**config.mk**
```make
export PLATFORM = ihp-sg13g2
export DESIGN_NAME = hub75_capture
export DESIGN_NICKNAME = d
export VERILOG_FILES = /design/src/rtl/hub75_capture_pkg.sv /design/src/rtl/hub75_edge_sync.sv /design/src/rtl/hub75_capture.sv
export SDC_FILE = /design/constraint.sdc
export NUM_CORES = 1
export LEC_CHECK = 0
export BUFFER_PORTS_ARGS = -buffer_cell sg13g2_buf_4
export CAP_MARGIN = 10
export CORE_ASPECT_RATIO = 1.25
export CORE_MARGIN = 20
export CORE_UTILIZATION = 32
export DETAILED_ROUTE_END_ITERATION = 8
export GPL_ROUTABILITY_DRIVEN = 0
export PLACE_DENSITY = 0.49
export RECOVER_POWER = 50
export SLEW_MARGIN = 40
export SYNTH_ARGS = -nofsm -noshare
export SYNTH_HDL_FRONTEND = slang
export SYNTH_HIERARCHICAL = 1
export SYNTH_SLANG_ARGS = --single-unit
```
**constraint.sdc**
```tcl
create_clock -name clk_in -period 1.6 [get_ports clk_in]
set_clock_uncertainty 0.1 [all_clocks]
set_input_delay 0.48 -clock clk_in [delete_from_list [all_inputs] [get_ports clk_in]]
set_output_delay 0.48 -clock clk_in [all_outputs]
set_load 0.05 [all_outputs]
```
**src/rtl/hub75_capture_pkg.sv**
```systemverilog
// Shared constants and types for the HUB75 panel-side capture block.
// Line entries are packed as {rgb2, rgb1} with the B,G,R order of the panel.
package hub75_capture_pkg;

    localparam int DEF_COLUMNS   = 64;
    localparam int DEF_COL_WIDTH = 6;
    localparam int DEF_ROW_WIDTH = 4;
    localparam int ENTRY_WIDTH   = 6;

    typedef enum logic {
        ST_IDLE  = 1'b0,
        ST_DRAIN = 1'b1
    } cap_state_e;

    function automatic logic [ENTRY_WIDTH-1:0] pack_entry(input logic [2:0] rgb2,
                                                          input logic [2:0] rgb1);
        return {rgb2, rgb1};
    endfunction

endpackage

```
**src/rtl/hub75_edge_sync.sv**
```systemverilog
// Synchronizes one asynchronous HUB75 control line and emits a one-cycle
// registered pulse on each rising edge seen at the end of the chain.
module hub75_edge_sync
    import hub75_capture_pkg::*;
#(
    parameter int SYNC_STAGES = 2
) (
    input  logic clk_in,
    input  logic reset,
    input  logic din,
    output logic rise
);

    logic [SYNC_STAGES-1:0] sync_q, sync_d;
    logic                   prev_q, prev_d;
    logic                   rise_q, rise_d;

    always_comb begin
        sync_d    = sync_q << 1;
        sync_d[0] = din;
        prev_d    = sync_q[SYNC_STAGES-1];
        rise_d    = sync_q[SYNC_STAGES-1] & ~prev_q;
    end

    always_ff @(posedge clk_in or negedge reset) begin
        if (!reset) begin
            sync_q <= '0;
            prev_q <= 1'b0;
            rise_q <= 1'b0;
        end else begin
            sync_q <= sync_d;
            prev_q <= prev_d;
            rise_q <= rise_d;
        end
    end

    assign rise = rise_q;

endmodule

```
**src/rtl/hub75_capture.sv**
```systemverilog
// Panel-side HUB75 receiver: rebuilds each latched line in a holding buffer
// and replays it as a valid/ready pixel stream, flagging overrun and bad lengths.
module hub75_capture
    import hub75_capture_pkg::*;
#(
    parameter int COLUMNS     = DEF_COLUMNS,
    parameter int COL_WIDTH   = DEF_COL_WIDTH,
    parameter int ROW_WIDTH   = DEF_ROW_WIDTH,
    parameter int SYNC_STAGES = 2
) (
    input  logic                 clk_in,
    input  logic                 reset,
    input  logic                 cap_enable,
    input  logic                 clear_flags,
    input  logic                 hub_clk_pixel,
    input  logic                 hub_row_latch,
    input  logic [ROW_WIDTH-1:0] hub_row_addr,
    input  logic [2:0]           hub_rgb1,
    input  logic [2:0]           hub_rgb2,
    output logic                 out_valid,
    input  logic                 out_ready,
    output logic [ROW_WIDTH-1:0] out_row,
    output logic [COL_WIDTH-1:0] out_column,
    output logic [2:0]           out_rgb1,
    output logic [2:0]           out_rgb2,
    output logic                 out_last,
    output logic                 overrun,
    output logic                 length_error,
    output logic [7:0]           lines_captured
);

    localparam int CNT_WIDTH = $clog2(COLUMNS + 2);
    localparam logic [CNT_WIDTH-1:0] CNT_FULL = CNT_WIDTH'(COLUMNS);
    localparam logic [CNT_WIDTH-1:0] CNT_SAT  = CNT_WIDTH'(COLUMNS + 1);
    localparam logic [COL_WIDTH-1:0] COL_LAST = COL_WIDTH'(COLUMNS - 1);

    typedef logic [ENTRY_WIDTH-1:0]              entry_t;
    typedef logic [COLUMNS-1:0][ENTRY_WIDTH-1:0] line_t;

    logic pix_rise, lat_rise;

    entry_t [SYNC_STAGES-1:0]              rgb_sync_q, rgb_sync_d;
    logic   [SYNC_STAGES-1:0][ROW_WIDTH-1:0] row_sync_q, row_sync_d;
    entry_t                 rgb_algn_q, rgb_algn_d, rgb_evt_q, rgb_evt_d;
    logic [ROW_WIDTH-1:0]   row_algn_q, row_algn_d, row_evt_q, row_evt_d;
    logic                   pix_evt_q, pix_evt_d, lat_evt_q, lat_evt_d;

    line_t                  shift_q, shift_d, hold_q, hold_d;
    logic [CNT_WIDTH-1:0]   count_q, count_d, line_len;
    cap_state_e             state_q, state_d;
    logic                   out_valid_q, out_valid_d;
    logic [ROW_WIDTH-1:0]   out_row_q, out_row_d;
    logic [COL_WIDTH-1:0]   out_column_q, out_column_d, col_next;
    logic [2:0]             out_rgb1_q, out_rgb1_d, out_rgb2_q, out_rgb2_d;
    logic                   out_last_q, out_last_d;
    logic                   overrun_q, overrun_d, length_error_q, length_error_d;
    logic [7:0]             lines_q, lines_d;

    hub75_edge_sync #(.SYNC_STAGES(SYNC_STAGES)) u_pix_sync (
        .clk_in (clk_in),
        .reset  (reset),
        .din    (hub_clk_pixel),
        .rise   (pix_rise)
    );

    hub75_edge_sync #(.SYNC_STAGES(SYNC_STAGES)) u_lat_sync (
        .clk_in (clk_in),
        .reset  (reset),
        .din    (hub_row_latch),
        .rise   (lat_rise)
    );

    // Data chains end in an align stage so they line up with the registered edge pulses.
    always_comb begin
        rgb_sync_d = rgb_sync_q;
        row_sync_d = row_sync_q;
        for (int i = SYNC_STAGES - 1; i > 0; i--) begin
            rgb_sync_d[i] = rgb_sync_q[i-1];
            row_sync_d[i] = row_sync_q[i-1];
        end
        rgb_sync_d[0] = pack_entry(hub_rgb2, hub_rgb1);
        row_sync_d[0] = hub_row_addr;
        rgb_algn_d    = rgb_sync_q[SYNC_STAGES-1];
        row_algn_d    = row_sync_q[SYNC_STAGES-1];
        rgb_evt_d     = rgb_algn_q;
        row_evt_d     = row_algn_q;
        pix_evt_d     = pix_rise & cap_enable;
        lat_evt_d     = lat_rise & cap_enable;
    end

    always_ff @(posedge clk_in or negedge reset) begin
        if (!reset) begin
            rgb_sync_q <= '0;
            row_sync_q <= '0;
            rgb_algn_q <= '0;
            row_algn_q <= '0;
            rgb_evt_q  <= '0;
            row_evt_q  <= '0;
            pix_evt_q  <= 1'b0;
            lat_evt_q  <= 1'b0;
        end else begin
            rgb_sync_q <= rgb_sync_d;
            row_sync_q <= row_sync_d;
            rgb_algn_q <= rgb_algn_d;
            row_algn_q <= row_algn_d;
            rgb_evt_q  <= rgb_evt_d;
            row_evt_q  <= row_evt_d;
            pix_evt_q  <= pix_evt_d;
            lat_evt_q  <= lat_evt_d;
        end
    end

    // The shift is resolved before the latch so a coincident pixel joins the line.
    always_comb begin
        shift_d = shift_q;
        count_d = count_q;
        if (pix_evt_q) begin
            for (int i = COLUMNS - 1; i > 0; i--) begin
                shift_d[i] = shift_q[i-1];
            end
            shift_d[0] = rgb_evt_q;
            if (count_q != CNT_SAT) begin
                count_d = count_q + 1'b1;
            end
        end
        line_len = count_d;
        if (lat_evt_q) begin
            count_d = '0;
        end
    end

    always_comb begin
        state_d        = state_q;
        hold_d         = hold_q;
        out_valid_d    = out_valid_q;
        out_row_d      = out_row_q;
        out_column_d   = out_column_q;
        out_rgb1_d     = out_rgb1_q;
        out_rgb2_d     = out_rgb2_q;
        out_last_d     = out_last_q;
        lines_d        = lines_q;
        overrun_d      = overrun_q & ~clear_flags;
        length_error_d = length_error_q & ~clear_flags;
        col_next       = out_column_q + 1'b1;

        if (state_q == ST_DRAIN && out_ready) begin
            if (out_last_q) begin
                state_d     = ST_IDLE;
                out_valid_d = 1'b0;
                out_last_d  = 1'b0;
            end else begin
                out_column_d              = col_next;
                {out_rgb2_d, out_rgb1_d}  = hold_q[col_next];
                out_last_d                = (col_next == COL_LAST);
            end
        end

        // A latch during a drain is dropped; the active stream is never disturbed.
        if (lat_evt_q) begin
            if (line_len != CNT_FULL) begin
                length_error_d = 1'b1;
            end
            if (state_q == ST_IDLE) begin
                state_d                  = ST_DRAIN;
                hold_d                   = shift_d;
                out_valid_d              = 1'b1;
                out_row_d                = row_evt_q;
                out_column_d             = '0;
                {out_rgb2_d, out_rgb1_d} = shift_d[0];
                out_last_d               = 1'b0;
                lines_d                  = lines_q + 8'd1;
            end else begin
                overrun_d = 1'b1;
            end
        end
    end

    always_ff @(posedge clk_in or negedge reset) begin
        if (!reset) begin
            shift_q        <= '0;
            count_q        <= '0;
            hold_q         <= '0;
            state_q        <= ST_IDLE;
            out_valid_q    <= 1'b0;
            out_row_q      <= '0;
            out_column_q   <= '0;
            out_rgb1_q     <= '0;
            out_rgb2_q     <= '0;
            out_last_q     <= 1'b0;
            overrun_q      <= 1'b0;
            length_error_q <= 1'b0;
            lines_q        <= '0;
        end else begin
            shift_q        <= shift_d;
            count_q        <= count_d;
            hold_q         <= hold_d;
            state_q        <= state_d;
            out_valid_q    <= out_valid_d;
            out_row_q      <= out_row_d;
            out_column_q   <= out_column_d;
            out_rgb1_q     <= out_rgb1_d;
            out_rgb2_q     <= out_rgb2_d;
            out_last_q     <= out_last_d;
            overrun_q      <= overrun_d;
            length_error_q <= length_error_d;
            lines_q        <= lines_d;
        end
    end

    assign out_valid      = out_valid_q;
    assign out_row        = out_row_q;
    assign out_column     = out_column_q;
    assign out_rgb1       = out_rgb1_q;
    assign out_rgb2       = out_rgb2_q;
    assign out_last       = out_last_q;
    assign overrun        = overrun_q;
    assign length_error   = length_error_q;
    assign lines_captured = lines_q;

endmodule

```
Yosys cells after proc, flatten, opt, wreduce, memory -nomap -nowiden

Index checks and enable logic that the tools add are counted.

Bits in registers: 854
Latch bits: 0
Bits in writable memories: 0
Bits in read-only memories: 0
Input bits: 17
Memories: 0

Add/subtract/negate cells: 3
$mul: 0
Div/mod/pow operators: 0
$lt $le $gt $ge: 1
Equality and inequality tests: 3
Shifts and indexed selects: 0
Mux-type cells: 34
Bitwise logic cells: 10
Reductions and logical operators: 2

Operators by type and width:

| cell                                               | count |
|---|---|
| two-way mux 384 bit                                | 1 |
| binary-select mux 6 bit (select 6 bit)             | 1 |
| two-way mux 6 bit                                  | 5 |
| two-way mux 3 bit                                  | 8 |
| two-way mux 7 bit                                  | 3 |
| two-way mux 1 bit                                  | 16 |
| inequality test 7 bit, second input constant       | 2 |
| adder 8 x 1 -> 8 bit, second input constant        | 1 |
| adder 7 x 1 -> 7 bit, second input constant        | 1 |
| < comparator 6 x 7 -> 1 bit, second input constant | 1 |
| adder 6 x 1 -> 6 bit, second input constant        | 1 |
| AND 1 bit                                          | 6 |
| equality test 6 bit, second input constant         | 1 |
| NOT 1 bit                                          | 4 |
| AND reduction 2 bit                                | 1 |
| logical AND 1 bit                                  | 1 |

Depth between registers and ports, before layout

Gate-level depths: netlist of the first run.

Depth after elaboration: 7
Depth in mapped cells: 11
Depth with buffers taken out: 7

Cells and area by module

The synthesis of the first run kept the hierarchy.

Modules (own cells, without submodules):

| module          | instances | cells each | area each (µm²) | sequential area each (µm²) |
|---|---|---|---|---|
| hub75_capture   | 1         | 2470       | 64645.9         | 41444.5 |
| hub75_edge_sync | 2         | 5          | 208.7           | 196.0 |

Worst setup path before layout of the first run

OpenSTA, ideal clock, no wires.

Path type: flip-flop to flip-flop
Start: reg out_column_q[1] (netlist: out_column[1])
End: reg out_rgb2_q[0] (netlist: out_rgb2[0])
Setup time: 119 ps
Data arrival time: 1363 ps
Required time: 1381 ps
Setup slack: 18 ps
Stages on the path, launching flop included: 11
Path through: dfrbpq_1 -> buf_8 -> and2_1 -> buf_8 -> xnor2_1 -> buf_8 -> buf_8 -> mux2_1 -> a21oi_1 -> nand4_1 -> a21o_1

Cells in the longest elaborated chain, start to end: 7

Ends and longest elaborated chain:

| item                                        | RTL line             | RTL |
|---|---|---|
| from (decl)                                 | hub75_capture.sv:53  | `logic [COL_WIDTH-1:0] out_column_q, out_column_d, col_next;` |
| from (signal assigned)                      | hub75_capture.sv:200 | `out_column_q <= out_column_d;` |
| adder 6 x 1 -> 6 bit (*)                    | hub75_capture.sv:144 | `col_next = out_column_q + 1'b1;` |
| binary-select mux 6 bit (select 6 bit) (*)  | hub75_capture.sv:153 | `{out_rgb2_d, out_rgb1_d} = hold_q[col_next];` |
| two-way mux 6 bit (not written as such) (*) | hub75_capture.sv:153 |  |
| two-way mux 3 bit (*)                       | hub75_capture.sv:147 | `if (out_last_q) begin` |
| two-way mux 3 bit (*)                       | hub75_capture.sv:146 | `if (state_q == ST_DRAIN && out_ready) begin` |
| two-way mux 3 bit                           | hub75_capture.sv:163 | `if (state_q == ST_IDLE) begin` |
| two-way mux 3 bit (*)                       | hub75_capture.sv:159 | `if (lat_evt_q) begin` |
| named net out_rgb2_d[0]                     | hub75_capture.sv:54  | `logic [2:0] out_rgb1_q, out_rgb1_d, out_rgb2_q, out_rgb2_d;` |
| to (signal assigned)                        | hub75_capture.sv:202 | `out_rgb2_q <= out_rgb2_d;` |
| to (decl)                                   | hub75_capture.sv:54  |  |

The timed path passes the listed nets; every way through them passes the cells marked *. The select of a mux whose other input is x is not followed.
A chain may end at the register's enable or synchronous reset.

Worst setup path in the final report of the first run

Start: reg out_column_q[1] (netlist: out_column[1])
End: reg out_rgb1_q[1] (netlist: out_rgb1[1])

Cells in the longest elaborated chain, start to end: 7

Ends and longest elaborated chain:

| item                                        | RTL line             | RTL |
|---|---|---|
| adder 6 x 1 -> 6 bit (*)                    | hub75_capture.sv:144 |  |
| binary-select mux 6 bit (select 6 bit) (*)  | hub75_capture.sv:153 |  |
| two-way mux 6 bit (not written as such) (*) | hub75_capture.sv:153 |  |
| two-way mux 3 bit (*)                       | hub75_capture.sv:147 |  |
| two-way mux 3 bit (*)                       | hub75_capture.sv:146 |  |
| two-way mux 3 bit                           | hub75_capture.sv:163 |  |
| two-way mux 3 bit (*)                       | hub75_capture.sv:159 |  |
| named net out_rgb1_d[1]                     | hub75_capture.sv:54  |  |
| to (signal assigned)                        | hub75_capture.sv:201 | `out_rgb1_q <= out_rgb1_d;` |
| to (decl)                                   | hub75_capture.sv:54  |  |

Marked as above.

==> flow_metrics.env, run 1 <==
export IMPL_cts_max_path_buffers=3
export IMPL_post_route_drc_count=0
export IMPL_critPathTopFamily="multiplexers"
export IMPL_arrival_ns=1.79
export IMPL_crit_type="reg -> reg"
export IMPL_area_growth_pct=17.31
export IMPL_nets=3076
export IMPL_root_buffer="buf_16"
export IMPL_endpoint_kind="register"
export IMPL_crit_buf_inv=5
export IMPL_core_area_sq_um=200900
export IMPL_crit_start="out_column[1]$_DFF_PN0_"
export IMPL_synth_area_leader_cell="dfrbpq_1"
export IMPL_worstHoldStart="row_algn_q[0]$_DFF_PN0_"
export IMPL_synth_area_leaders="dfrbpq_1 64%, mux2_1 22%, o21ai_1 1.8%"
export IMPL_max_slew_margin_pct=84.25
export IMPL_grt_pass1_wl_microns=185300
export IMPL_viasPerCell=6.904
export IMPL_synth_flop_cell="dfrbpq_1"
export IMPL_routedWlPerCell_microns=40.24
export IMPL_worstMarginPinSlew_ns=0.3948
export IMPL_ys_seq_elements=854
export IMPL_cts_tree="done"
export IMPL_crit_slowest_cell="mux4_1"
export IMPL_drive_above_1_share_pct=14.63
export IMPL_grt_max_degree=17
export IMPL_multi_input_area_sq_um=21160
export IMPL_dp_hpwl_microns=93780
export IMPL_synthXorXnorAreaFrac_pct=0.5577
export IMPL_drv_fanout=1
export IMPL_finalSetupViolCount=31
export IMPL_drtIter0Drc=820
export IMPL_grt_pass1_vias=23800
export IMPL_vias=21150
export IMPL_muxShareOfSynthArea_pct=23.67
export IMPL_port_buffer_count=44
export IMPL_ys_warn_count=5
export IMPL_synth_cell_type_count=35
export IMPL_synth_nets=2497
export IMPL_hold_viol_final=0
export IMPL_dieArea_sq_um=241200
export IMPL_cts_sinks=854
export IMPL_violations="max-fanout violations, negative setup slack"
export IMPL_cp_max_fo=7
export IMPL_fill_cells=11850
export IMPL_antenna_found_initial=2
export IMPL_max_cap_viol_count=0
export IMPL_diodes=0
export IMPL_run_status="complete, but fails checks"
export IMPL_netlist_area_leader_share_pct=64.30
export IMPL_start_util_pct=32.38
export IMPL_htreeDepth=4
export IMPL_p_per_area_nw_per_um2=805.3
export IMPL_regArea_sq_um=41840
export IMPL_rsz0062_at_grt="yes"
export IMPL_max_vdd_ir_drop_mv=11.07
export IMPL_power_total_mw=61.47
export IMPL_final_cell_mix="850 x dfrbpq_1, 786 x mux2_1, 330 x buf_1"
export IMPL_layout_commonest_cell="dfrbpq_1"
export IMPL_wl_metal2_microns=69570
export IMPL_placed_area_sq_um=69860
export IMPL_cp_common_cell="buf_16"
export IMPL_cts_buffers=124
export IMPL_ant_nets=0
export IMPL_syn_inst=2480
export IMPL_n_tap_cell=0
export IMPL_syn_avg_cell_area_sq_um=26.24
export IMPL_final_area_sq_um=76330
export IMPL_chipHeight_microns=544.1
export IMPL_yosysSeqAreaShare_pct=64.30
export IMPL_io_pins=45
export IMPL_cp_cell_sequence="buf_8 > buf_16 > buf_16 > buf_1 > mux4_1 > mux2_1 > nand2_1 > nand3_1 > buf_4 > a21oi_2 > o21ai_1"
export IMPL_worst_slack_ns=-0.06031
export IMPL_synth_compound_gate_area_share_pct=3.662
export IMPL_slowest_delay_ns=0.32
export IMPL_drv_slew=0
export IMPL_synth_comb_area_leader="multiplexers"
export IMPL_clock_latency_ns=0.37
export IMPL_dr_wl_metal3_microns=52270
export IMPL_grtUsageTotal_pct=6.637
export IMPL_r2r_start="out_column[1]$_DFF_PN0_"
export IMPL_min_period_ns=1.660
export IMPL_leakage_nw=8367
export IMPL_fp_row_count=132
export IMPL_drtPass1Iterations=4
export IMPL_fmax_mhz=602.3
export IMPL_yosys_area_share_simple_pct=4.470
export IMPL_path_clk_slew_ns=0.03
export IMPL_place_ws_ns=-0.1895
export IMPL_route_top_layer_used="Metal5"
export IMPL_syn_area_sq_um=65060
export IMPL_startpoint_type="register"
export IMPL_wl_metal4_microns=1394
export IMPL_grt_overflow=0
export IMPL_worst_hold_path_type="reg -> reg"
export IMPL_fin_crit_sh_pct=103.8
export IMPL_chipWidth_microns=443.3
export IMPL_tns_ns=-0.5889
export IMPL_routed_wl_microns=123300
export IMPL_cp_required_ns=1.73
==> worst register-to-register path, stage delays in order (launching register included) <==
cell      delay [ns]
dfrbpq_2        0.20
buf_8           0.09
buf_16          0.07
buf_16          0.07
buf_1           0.12
mux4_1          0.32
mux2_1          0.16
nand2_1         0.05
nand3_1         0.08
buf_4           0.09
a21oi_2         0.09
o21ai_1         0.09
==> power by group <==
group / switching (mW) / total [mW] / internal [mW]
Sequential: 0.585 / 31.2 / 30.6
Combinational: 6.10 / 12.3 / 6.24
Clock: 6.22 / 17.9 / 11.7
Total: 12.9 / 61.5 / 48.6
==> per-layer routing <==
layer   vias up  track usage [%]
Metal3      188            10.28
Metal4        2          0.01897
Metal2    10210            16.87
Metal5        -                0
Metal1    10750                -
==> sequential cells by signal (all words and copies together) (netlist names), 2 cells and up <==
name and flops:
u_pix_sync/sync_q 2, out_row 4, row_algn_q 4, row_evt_q 4, rgb_algn_d 6, shift_q 384, u_lat_sync/sync_q 2, row_sync_d 4
count_q 7, row_algn_d 4, out_column 6, out_rgb2 3, hold_q 384, rgb_evt_q 6, lines_captured 8, rgb_sync_d 6
rgb_algn_q 6, out_rgb1 3
==> synthesized netlist by cell type, drive strengths merged, types with 10 or more instances <==
cell type and instances:
dfrbpq 854, mux2 788, buf 178, o21ai 131
nor2 110, a21oi 63, nand2 55, nand2b 41
and2 37, a22oi 32, mux4 29, nand3 25
inv 24, nand4 20, xnor2 17, a221oi 12
or2 11, nand3b 10
==> cell type report <==
cell class	instances	share of cell area (%)
Timing Repair Buffer	631	9.599
Multi-Input combinational cell	1424	27.72
Clock inverter	1	0.009508
Sequential cell	854	54.82
Clock buffer	129	7.666
Inverter	24	0.1854
==> cells by family after synthesis <==
logic type / after synthesis
compound gates: 246
xor+xnor: 25
buf+inv: 202
flops: 854
mux: 817
simple gates: 336
==> per-stage QoR <==
step / instances / hold WS [ns] / utilization, %
after global placement: 2893 / 0.08393 / 34.77
after detailed placement: 2893 / 0.08422 / 34.77
after global routing: 3063 / 0.03334 / 37.99
after floorplan: 2480 / 0.08358 / -
final: 3063 / 0.09011 / 37.99
after CTS: 3035 / 0.0003456 / 37.95
==> timing repair <==
| item | in CTS | in global routing |
|---|---|---|
| gates resized for setup | 55 | 31 |
| setup buffers | 16 | 20 |
| endpoints found under the hold margin | 1 | 10 |
| hold buffers | 1 | 10 |
| cloned | 0 | 0 |
| pin swaps | 27 | 28 |
| setup endpoints to repair | 10 | 10 |
==> path summary, 6_finish.rpt <==
path / cells after the start / endpoint / slack, ns
setup / recovery: 11 / out_rgb1[1]$_DFF_PN0_ / -0.06
hold / removal: 0 / row_evt_q[0]$_DFF_PN0_ / 0.09
setup reg to reg: 11 / out_rgb1[1]$_DFF_PN0_ / -0.06
hold reg to reg: 0 / row_evt_q[0]$_DFF_PN0_ / 0.09
max in group asynchronous: 4 / hold_q[331]$_DFFE_PN0P_ / -0.03
min in group asynchronous: 2 / hold_q[334]$_DFFE_PN0P_ / 0.63
No activity file was read; power rests on OpenSTA's default activity.
==> run 2, diff against run 1 <==
Settings changed: BUFFER_PORTS_ARGS -buffer_cell sg13g2_buf_4 to not set, CORE_UTILIZATION 32 to 50, DONT_BUFFER_PORTS set to 1, PLACE_DENSITY 0.49 to 0.7, SYNTH_HIERARCHICAL 1 to not set.
==> run 2 against run 1 <==
Effect of this change:
- the run still ends with max-fanout violations, negative setup slack unresolved
- sequential share of layout area up 0.51 points
- non-clock buffer count down 61
- setup slack worse by 0.067 ns
- area after synthesis fell by 0.15%
- sequential power barely moved
- critical endpoint is now rgb_sync_d[6]$_DFF_PN0_
==> flow_metrics.env, run 2 <==
export IMPL_grt_pass1_wl_microns=169000
export IMPL_r2r_start="out_column[1]$_DFF_PN0_"
export IMPL_clock_latency_ns=0.35
export IMPL_wl_metal2_microns=60580
export IMPL_core_area_sq_um=127800
export IMPL_layout_commonest_cell="dfrbpq_1"
export IMPL_grt_overflow=0
export IMPL_critPathTopFamily="buffers and inverters"
export IMPL_routedWlPerCell_microns=36.88
export IMPL_nets=2986
export IMPL_worstMarginPinSlew_ns=0.3169
export IMPL_drtIter0Drc=981
export IMPL_syn_area_sq_um=64970
export IMPL_drv_slew=0
export IMPL_port_buffer_count=0
export IMPL_max_vdd_ir_drop_mv=18.26
export IMPL_dp_hpwl_microns=82050
export IMPL_crit_buf_inv=9
export IMPL_drv_fanout=1
export IMPL_cp_depth=9
export IMPL_dr_wl_metal3_microns=46220
export IMPL_min_period_ns=1.728
export IMPL_endpoint_kind="asynchronous set/reset pin"
export IMPL_root_buffer="buf_16"
export IMPL_syn_avg_cell_area_sq_um=26.57
export IMPL_crit_slowest_cell="buf_1"
export IMPL_reg2reg_slack_ns=-0.12
export IMPL_reg2reg_to="out_rgb1[2]$_DFF_PN0_"
export IMPL_ant_nets=0
export IMPL_cp_required_ns=1.71
export IMPL_cts_tree="done"
export IMPL_netlist_area_leader_share_pct=64.40
export IMPL_worst_slack_ns=-0.1278
export IMPL_routed_wl_microns=109600
export IMPL_wl_metal4_microns=2842
export IMPL_crit_type="in -> async"
export IMPL_whs_path_depth=0
export IMPL_muxShareOfSynthArea_pct=24.59
export IMPL_post_route_drc_count=0
export IMPL_yosys_area_share_simple_pct=4.125
export IMPL_io_pins=45
export IMPL_worstSetupEndpoint="rgb_sync_d[6]$_DFF_PN0_"
export IMPL_hold_viol_final=0
export IMPL_stdcell_count=2973
export IMPL_worstRegToRegCells=11
export IMPL_dp_cells=2807
export IMPL_fmax_mhz=578.8
export IMPL_crit_start="reset"
export IMPL_max_cap_viol_count=0
export IMPL_synth_comb_area_leader="multiplexers"
export IMPL_worstHoldStart="hub_rgb2[0]"
export IMPL_fin_crit_sh_pct=108.0
export IMPL_ys_warn_count=1
export IMPL_run_status="complete, but fails checks"
export IMPL_ys_seq_elements=854
export IMPL_chipWidth_microns=362.4
export IMPL_final_cell_mix="851 x dfrbpq_1, 785 x mux2_1, 325 x buf_1"
export IMPL_diodes=0
export IMPL_max_slew_margin_pct=87.36
export IMPL_vias=20770
export IMPL_synth_cell_type_count=35
export IMPL_power_total_mw=59.72
export IMPL_fill_cells=5820
export IMPL_chipHeight_microns=443.0
export IMPL_synthXorXnorAreaFrac_pct=0.4692
export IMPL_syn_inst=2445
export IMPL_synth_compound_gate_area_share_pct=3.224
export IMPL_dieArea_sq_um=160500
export IMPL_grtUsageTotal_pct=8.810
export IMPL_cts_sinks=854
export IMPL_synth_area_leaders="dfrbpq_1 64%, mux2_1 22%, mux4_1 2.6%"
export IMPL_p_per_area_nw_per_um2=789.9
export IMPL_synthMostInstantiatedCell="dfrbpq_1"
export IMPL_cp_cell_sequence="buf_8 > buf_1 > buf_1 > buf_8 > buf_1 > buf_1 > buf_1 > buf_4 > buf_4"
export IMPL_htreeDepth=4
export IMPL_drtPass1Iterations=7
export IMPL_antenna_found_initial=0
export IMPL_cp_common_cell="buf_1"
export IMPL_n_tap_cell=0
export IMPL_yosysSeqAreaShare_pct=64.40
export IMPL_synth_flop_cell="dfrbpq_1"
export IMPL_drive_above_1_share_pct=13.49
export IMPL_worst_hold_path_type="in -> reg"
export IMPL_synthTopCellsByCount="854 x dfrbpq_1, 786 x mux2_1, 109 x nor2_1, 90 x o21ai_1, 71 x a21oi_1"
export IMPL_start_util_pct=50.82
export IMPL_fp_row_count=105
export IMPL_cp_max_fo=8
export IMPL_startpoint_type="input pin"
export IMPL_synth_nets=2462
export IMPL_grt_max_degree=17
export IMPL_violations="max-fanout violations, negative setup slack"
export IMPL_arrival_ns=1.84
export IMPL_cts_max_path_buffers=3
export IMPL_leakage_nw=3908
export IMPL_finalSetupViolCount=141
export IMPL_slowest_delay_ns=0.21
export IMPL_rsz0062_at_grt="yes"
export IMPL_cts_buffers=124
export IMPL_path_clk_slew_ns=0.02
export IMPL_grt_pass1_vias=22880
export IMPL_synth_area_leader_cell="dfrbpq_1"
export IMPL_viasPerCell=6.986
export IMPL_area_growth_pct=16.39
## run 2: cell count changes after synthesis, moves of 5 or more
cell      change
nand2b_1      -8
nand3b_1     -10
and2_1        -5
mux4_1       +16
nand2_1      -11
a21oi_1       +8
nand4_1       -8
o21ai_1      -41
buf_8        -12
nor3_1        +7
inv_1        +18
## run 2: final cells by class
class / count / area (sq um) / area share [%]
Timing Repair Buffer: 570 / 6508 / 8.607
Multi-Input combinational cell: 1378 / 21170 / 28.00
Clock buffer: 129 / 5851 / 7.738
Inverter: 41 / 235.9 / 0.3119
Clock inverter: 1 / 7.258 / 0.009598
Sequential cell: 854 / 41840 / 55.34
## run 2: metal layers
metal | share of wire, % | vias to the layer above | GRT usage [%]
Metal1 | - | 10540 | -
Metal2 | 55 | 9895 | 22.28
Metal3 | 42 | 332 | 13.56
Metal4 | 2.6 | 4 | 0.3070
Metal5 | 0.0055 | - | 0
## run 2: repair_timing
action | 4_1_cts | 5_1_grt
pin swaps | 25 | 19
endpoints found under the hold margin | 11 | 0
endpoints found under the setup margin | 544 | 122
gates resized for setup | 95 | 50
hold buffers | 11 | 0
setup buffers | 20 | 12
## run 2: worst reg2reg max path, stage delays in order, from the launching register on
cell and delay, ns:
dfrbpq_2 0.19, buf_8 0.10, buf_8 0.09, buf_16 0.08
nand4_1 0.05, buf_4 0.11, nor2_1 0.04, o21ai_1 0.23
buf_1 0.13, o21ai_1 0.11, or4_1 0.26, o21ai_1 0.11
## run 2: logic make-up after synthesis
| group | Yosys count |
|---|---|
| AO/OA/AOI/OAI | 213 |
| XOR/XNOR | 21 |
| AND/OR/NAND/NOR | 313 |
| multiplexers | 831 |
| flip-flops | 854 |
| buffers and inverters | 213 |
## run 2: how the worst min path moves through the flow
stage,slack (ns),end
floorplan,0.08,rgb_algn_d[0]$_DFF_PN0_
global placement,0.08,row_algn_q[0]$_DFF_PN0_
detailed placement,0.08,row_algn_q[1]$_DFF_PN0_
CTS,0.005,rgb_sync_d[9]$_DFF_PN0_
global route,0.002,rgb_sync_d[9]$_DFF_PN0_
finish,0.07,rgb_sync_d[9]$_DFF_PN0_
## run 2: power by group
part,switching (mW),internal (mW)
Clock,5.98,11.7
Sequential,0.730,30.7
Combinational,5.03,5.58
Total,11.7,48.0
## run 2: metrics by stage
step / setup slack, ns / area [sq um] / TNS (ns) / hold WS, ns / utilization, %
after global placement: -1.218 / 68650 / -422.04 / 0.08410 / 53.70
after detailed placement: -1.276 / 68650 / -448.14 / 0.08422 / 53.70
after floorplan: 0.003229 / 64970 / 0 / 0.08358 / -
after CTS: -0.1389 / 75380 / -0.8939 / 0.004645 / 58.97
after global routing: -0.2069 / 75620 / -27.82 / 0.002410 / 59.15
final: -0.1278 / 75620 / -10.04 / 0.06921 / 59.15
==> run 3, diff against run 2 <==
Settings changed: PLACE_DENSITY 0.7 to 0.69, REMOVE_ABC_BUFFERS set to 1.
==> run 3 against run 2 <==
Effect of this change:
- the run still ends with max-fanout violations, negative setup slack unresolved
- wire length down 0.83%
- maximum frequency up 5.8%
- count of clock-buffer cells in the layout unchanged
- critical path depth up 2
- flip-flop and latch count unchanged
- largest cell class unchanged
==> flow_metrics.env, run 3 (synthesized netlist as in run 2, its figures left out) <==
export IMPL_run_status="complete, but fails checks"
export IMPL_violations="max-fanout violations, negative setup slack"
export IMPL_io_pins=45
export IMPL_worst_hold_path_type="reg -> reg"
export IMPL_fp_row_count=105
export IMPL_placed_area_sq_um=68920
export IMPL_endpoint_kind="register"
export IMPL_worstMarginPinSlew_ns=0.3466
export IMPL_wl_metal4_microns=1824
export IMPL_antenna_found_initial=0
export IMPL_area_growth_pct=16.33
export IMPL_routedWlPerCell_microns=36.35
export IMPL_worst_slack_ns=-0.03376
export IMPL_reg2reg_to="out_rgb2[1]$_DFF_PN0_"
export IMPL_grt_overflow=0
export IMPL_final_area_sq_um=75580
export IMPL_root_buffer="buf_16"
export IMPL_max_cap_viol_count=0
export IMPL_max_vdd_ir_drop_mv=13.75
export IMPL_n_tap_cell=0
export IMPL_start_util_pct=50.82
export IMPL_path_clk_slew_ns=0.03
export IMPL_fin_crit_sh_pct=102.1
export IMPL_dp_hpwl_microns=80680
export IMPL_port_buffer_count=0
export IMPL_worstHoldStart="row_algn_d[1]$_DFF_PN0_"
export IMPL_cp_required_ns=1.72
export IMPL_routed_wl_microns=108700
export IMPL_drtIter0Drc=907
export IMPL_ant_nets=0
export IMPL_crit_type="reg -> reg"
export IMPL_max_slew_margin_pct=86.18
export IMPL_arrival_ns=1.75
export IMPL_drive_above_1_share_pct=12.00
export IMPL_dieArea_sq_um=160500
export IMPL_final_core_util_pct=59.12
export IMPL_grt_max_degree=51
export IMPL_cts_sinks=854
export IMPL_rsz0062_at_grt="yes"
export IMPL_cp_max_fo=5
export IMPL_fmax_mhz=612.1
export IMPL_leakage_nw=3907
export IMPL_core_area_sq_um=127800
export IMPL_cts_tree="done"
export IMPL_viasPerCell=6.985
export IMPL_whs_path_depth=0
export IMPL_cts_buffers=124
export IMPL_grtUsageTotal_pct=8.742
export IMPL_min_to="row_algn_q[1]$_DFF_PN0_"
export IMPL_diodes=0
export IMPL_dr_wl_metal3_microns=45890
export IMPL_reg2reg_slack_ns=-0.03
export IMPL_chipHeight_microns=443.0
export IMPL_p_per_area_nw_per_um2=787.5
export IMPL_grt_pass1_wl_microns=167900
export IMPL_min_period_ns=1.634
export IMPL_drtPass1Iterations=4
export IMPL_layout_commonest_cell="dfrbpq_1"
export IMPL_grt_pass1_vias=22980
export IMPL_clock_latency_ns=0.37
export IMPL_cts_max_path_buffers=3
export IMPL_power_total_mw=59.52
export IMPL_worstRegToRegCells=11
export IMPL_nets=3004
export IMPL_drv_fanout=1
export IMPL_htreeDepth=4
export IMPL_finalSetupViolCount=23
export IMPL_hold_viol_final=0
export IMPL_final_cell_mix="850 x dfrbpq_1, 785 x mux2_1, 373 x buf_1"
export IMPL_vias=20890
export IMPL_chipWidth_microns=362.4
export IMPL_startpoint_type="register"
export IMPL_post_route_drc_count=0
export IMPL_drv_slew=0
export IMPL_fill_cells=5844
export IMPL_wl_metal2_microns=61020
export IMPL_r2r_start="out_column[2]$_DFF_PN0_"
[run 3: cell count changes in the layout (fill, tap and decap cells not counted), sizes merged]
cell	previous run	this run
buf	688	703
dlygate4sd3	11	14
[run 3: layout make-up]
| type | instances | area [sq um] | area share (%) |
|---|---|---|---|
| multi-input combinational | 1378 | 21120 | 27.95 |
| timing repair buffer | 588 | 6523 | 8.631 |
| clock buffer | 129 | 5851 | 7.743 |
| inverter | 41 | 230.4 | 0.3049 |
| sequential | 854 | 41840 | 55.37 |
| clock inverter | 1 | 7.258 | 0.009603 |
[run 3: how the worst max path moves through the flow]
stage | startpoint | depth (start not counted) | end | slack [ns]
2_1_floorplan | lat_evt_q$_DFF_PN0_ | 5 | out_rgb2[0]$_DFF_PN0_ | -8.08
3_3_place_gp | reset | 8 | hold_q[117]$_DFFE_PN0P_ | -0.61
3_5_place_dp | reset | 8 | shift_q[117]$_DFF_PN0_ | -0.68
4_1_cts | reset | 7 | hold_q[55]$_DFFE_PN0P_ | 0.0007
5_1_grt | out_column[2]$_DFF_PN0_ | 10 | out_rgb2[1]$_DFF_PN0_ | -0.19
6_report | out_column[2]$_DFF_PN0_ | 11 | out_rgb2[1]$_DFF_PN0_ | -0.03
[run 3: where the power goes]
group	internal (mW)	total (mW)	switching [mW]
combinational	5.44	10.4	4.91
clock	11.7	17.7	6.05
sequential	30.7	31.4	0.707
total	47.9	59.5	11.7
[run 3: metrics by stage]
step	setup WS (ns)	hold WS, ns	cells	setup TNS, ns
after floorplan	-8.080	0.08358	2273	-5171.75
after global placement	-0.6107	0.08407	2791	-180.12
after detailed placement	-0.6796	0.08422	2796	-204.45
after CTS	0.0007104	0.009149	2969	0
after global routing	-0.1911	0.04735	2991	-24.47
final	-0.03376	0.08921	2991	-0.2183
[run 3: routing by layer]
layer   track usage, %  vias to the layer above  part of all wire, %
Metal1               -                    10580                    -
Metal3           13.41                      259                   42
Metal4          0.1627                        2                  1.7
Metal5               0                        -               0.0028
Metal2           22.30                    10050                   56
[run 3: worst max-delay path, stage by stage (launching register included)]
cell      delay (ns)
dfrbpq_2        0.22
buf_2           0.09
and3_2          0.15
buf_1           0.09
xnor2_1         0.09
nor2_2          0.10
buf_1           0.14
buf_2           0.10
nand2_1         0.05
o21ai_1         0.15
a221oi_1        0.09
o21ai_1         0.11
[run 3: timing repair]
| action | 4_1_cts | 5_1_grt |
|---|---|---|
| endpoints found under the hold margin | 11 | 4 |
| endpoints found under the setup margin | 227 | 216 |
| pin swaps | 7 | 17 |
| hold buffers | 11 | 3 |
| gates resized for setup | 45 | 26 |
| setup buffers | 33 | 22 |
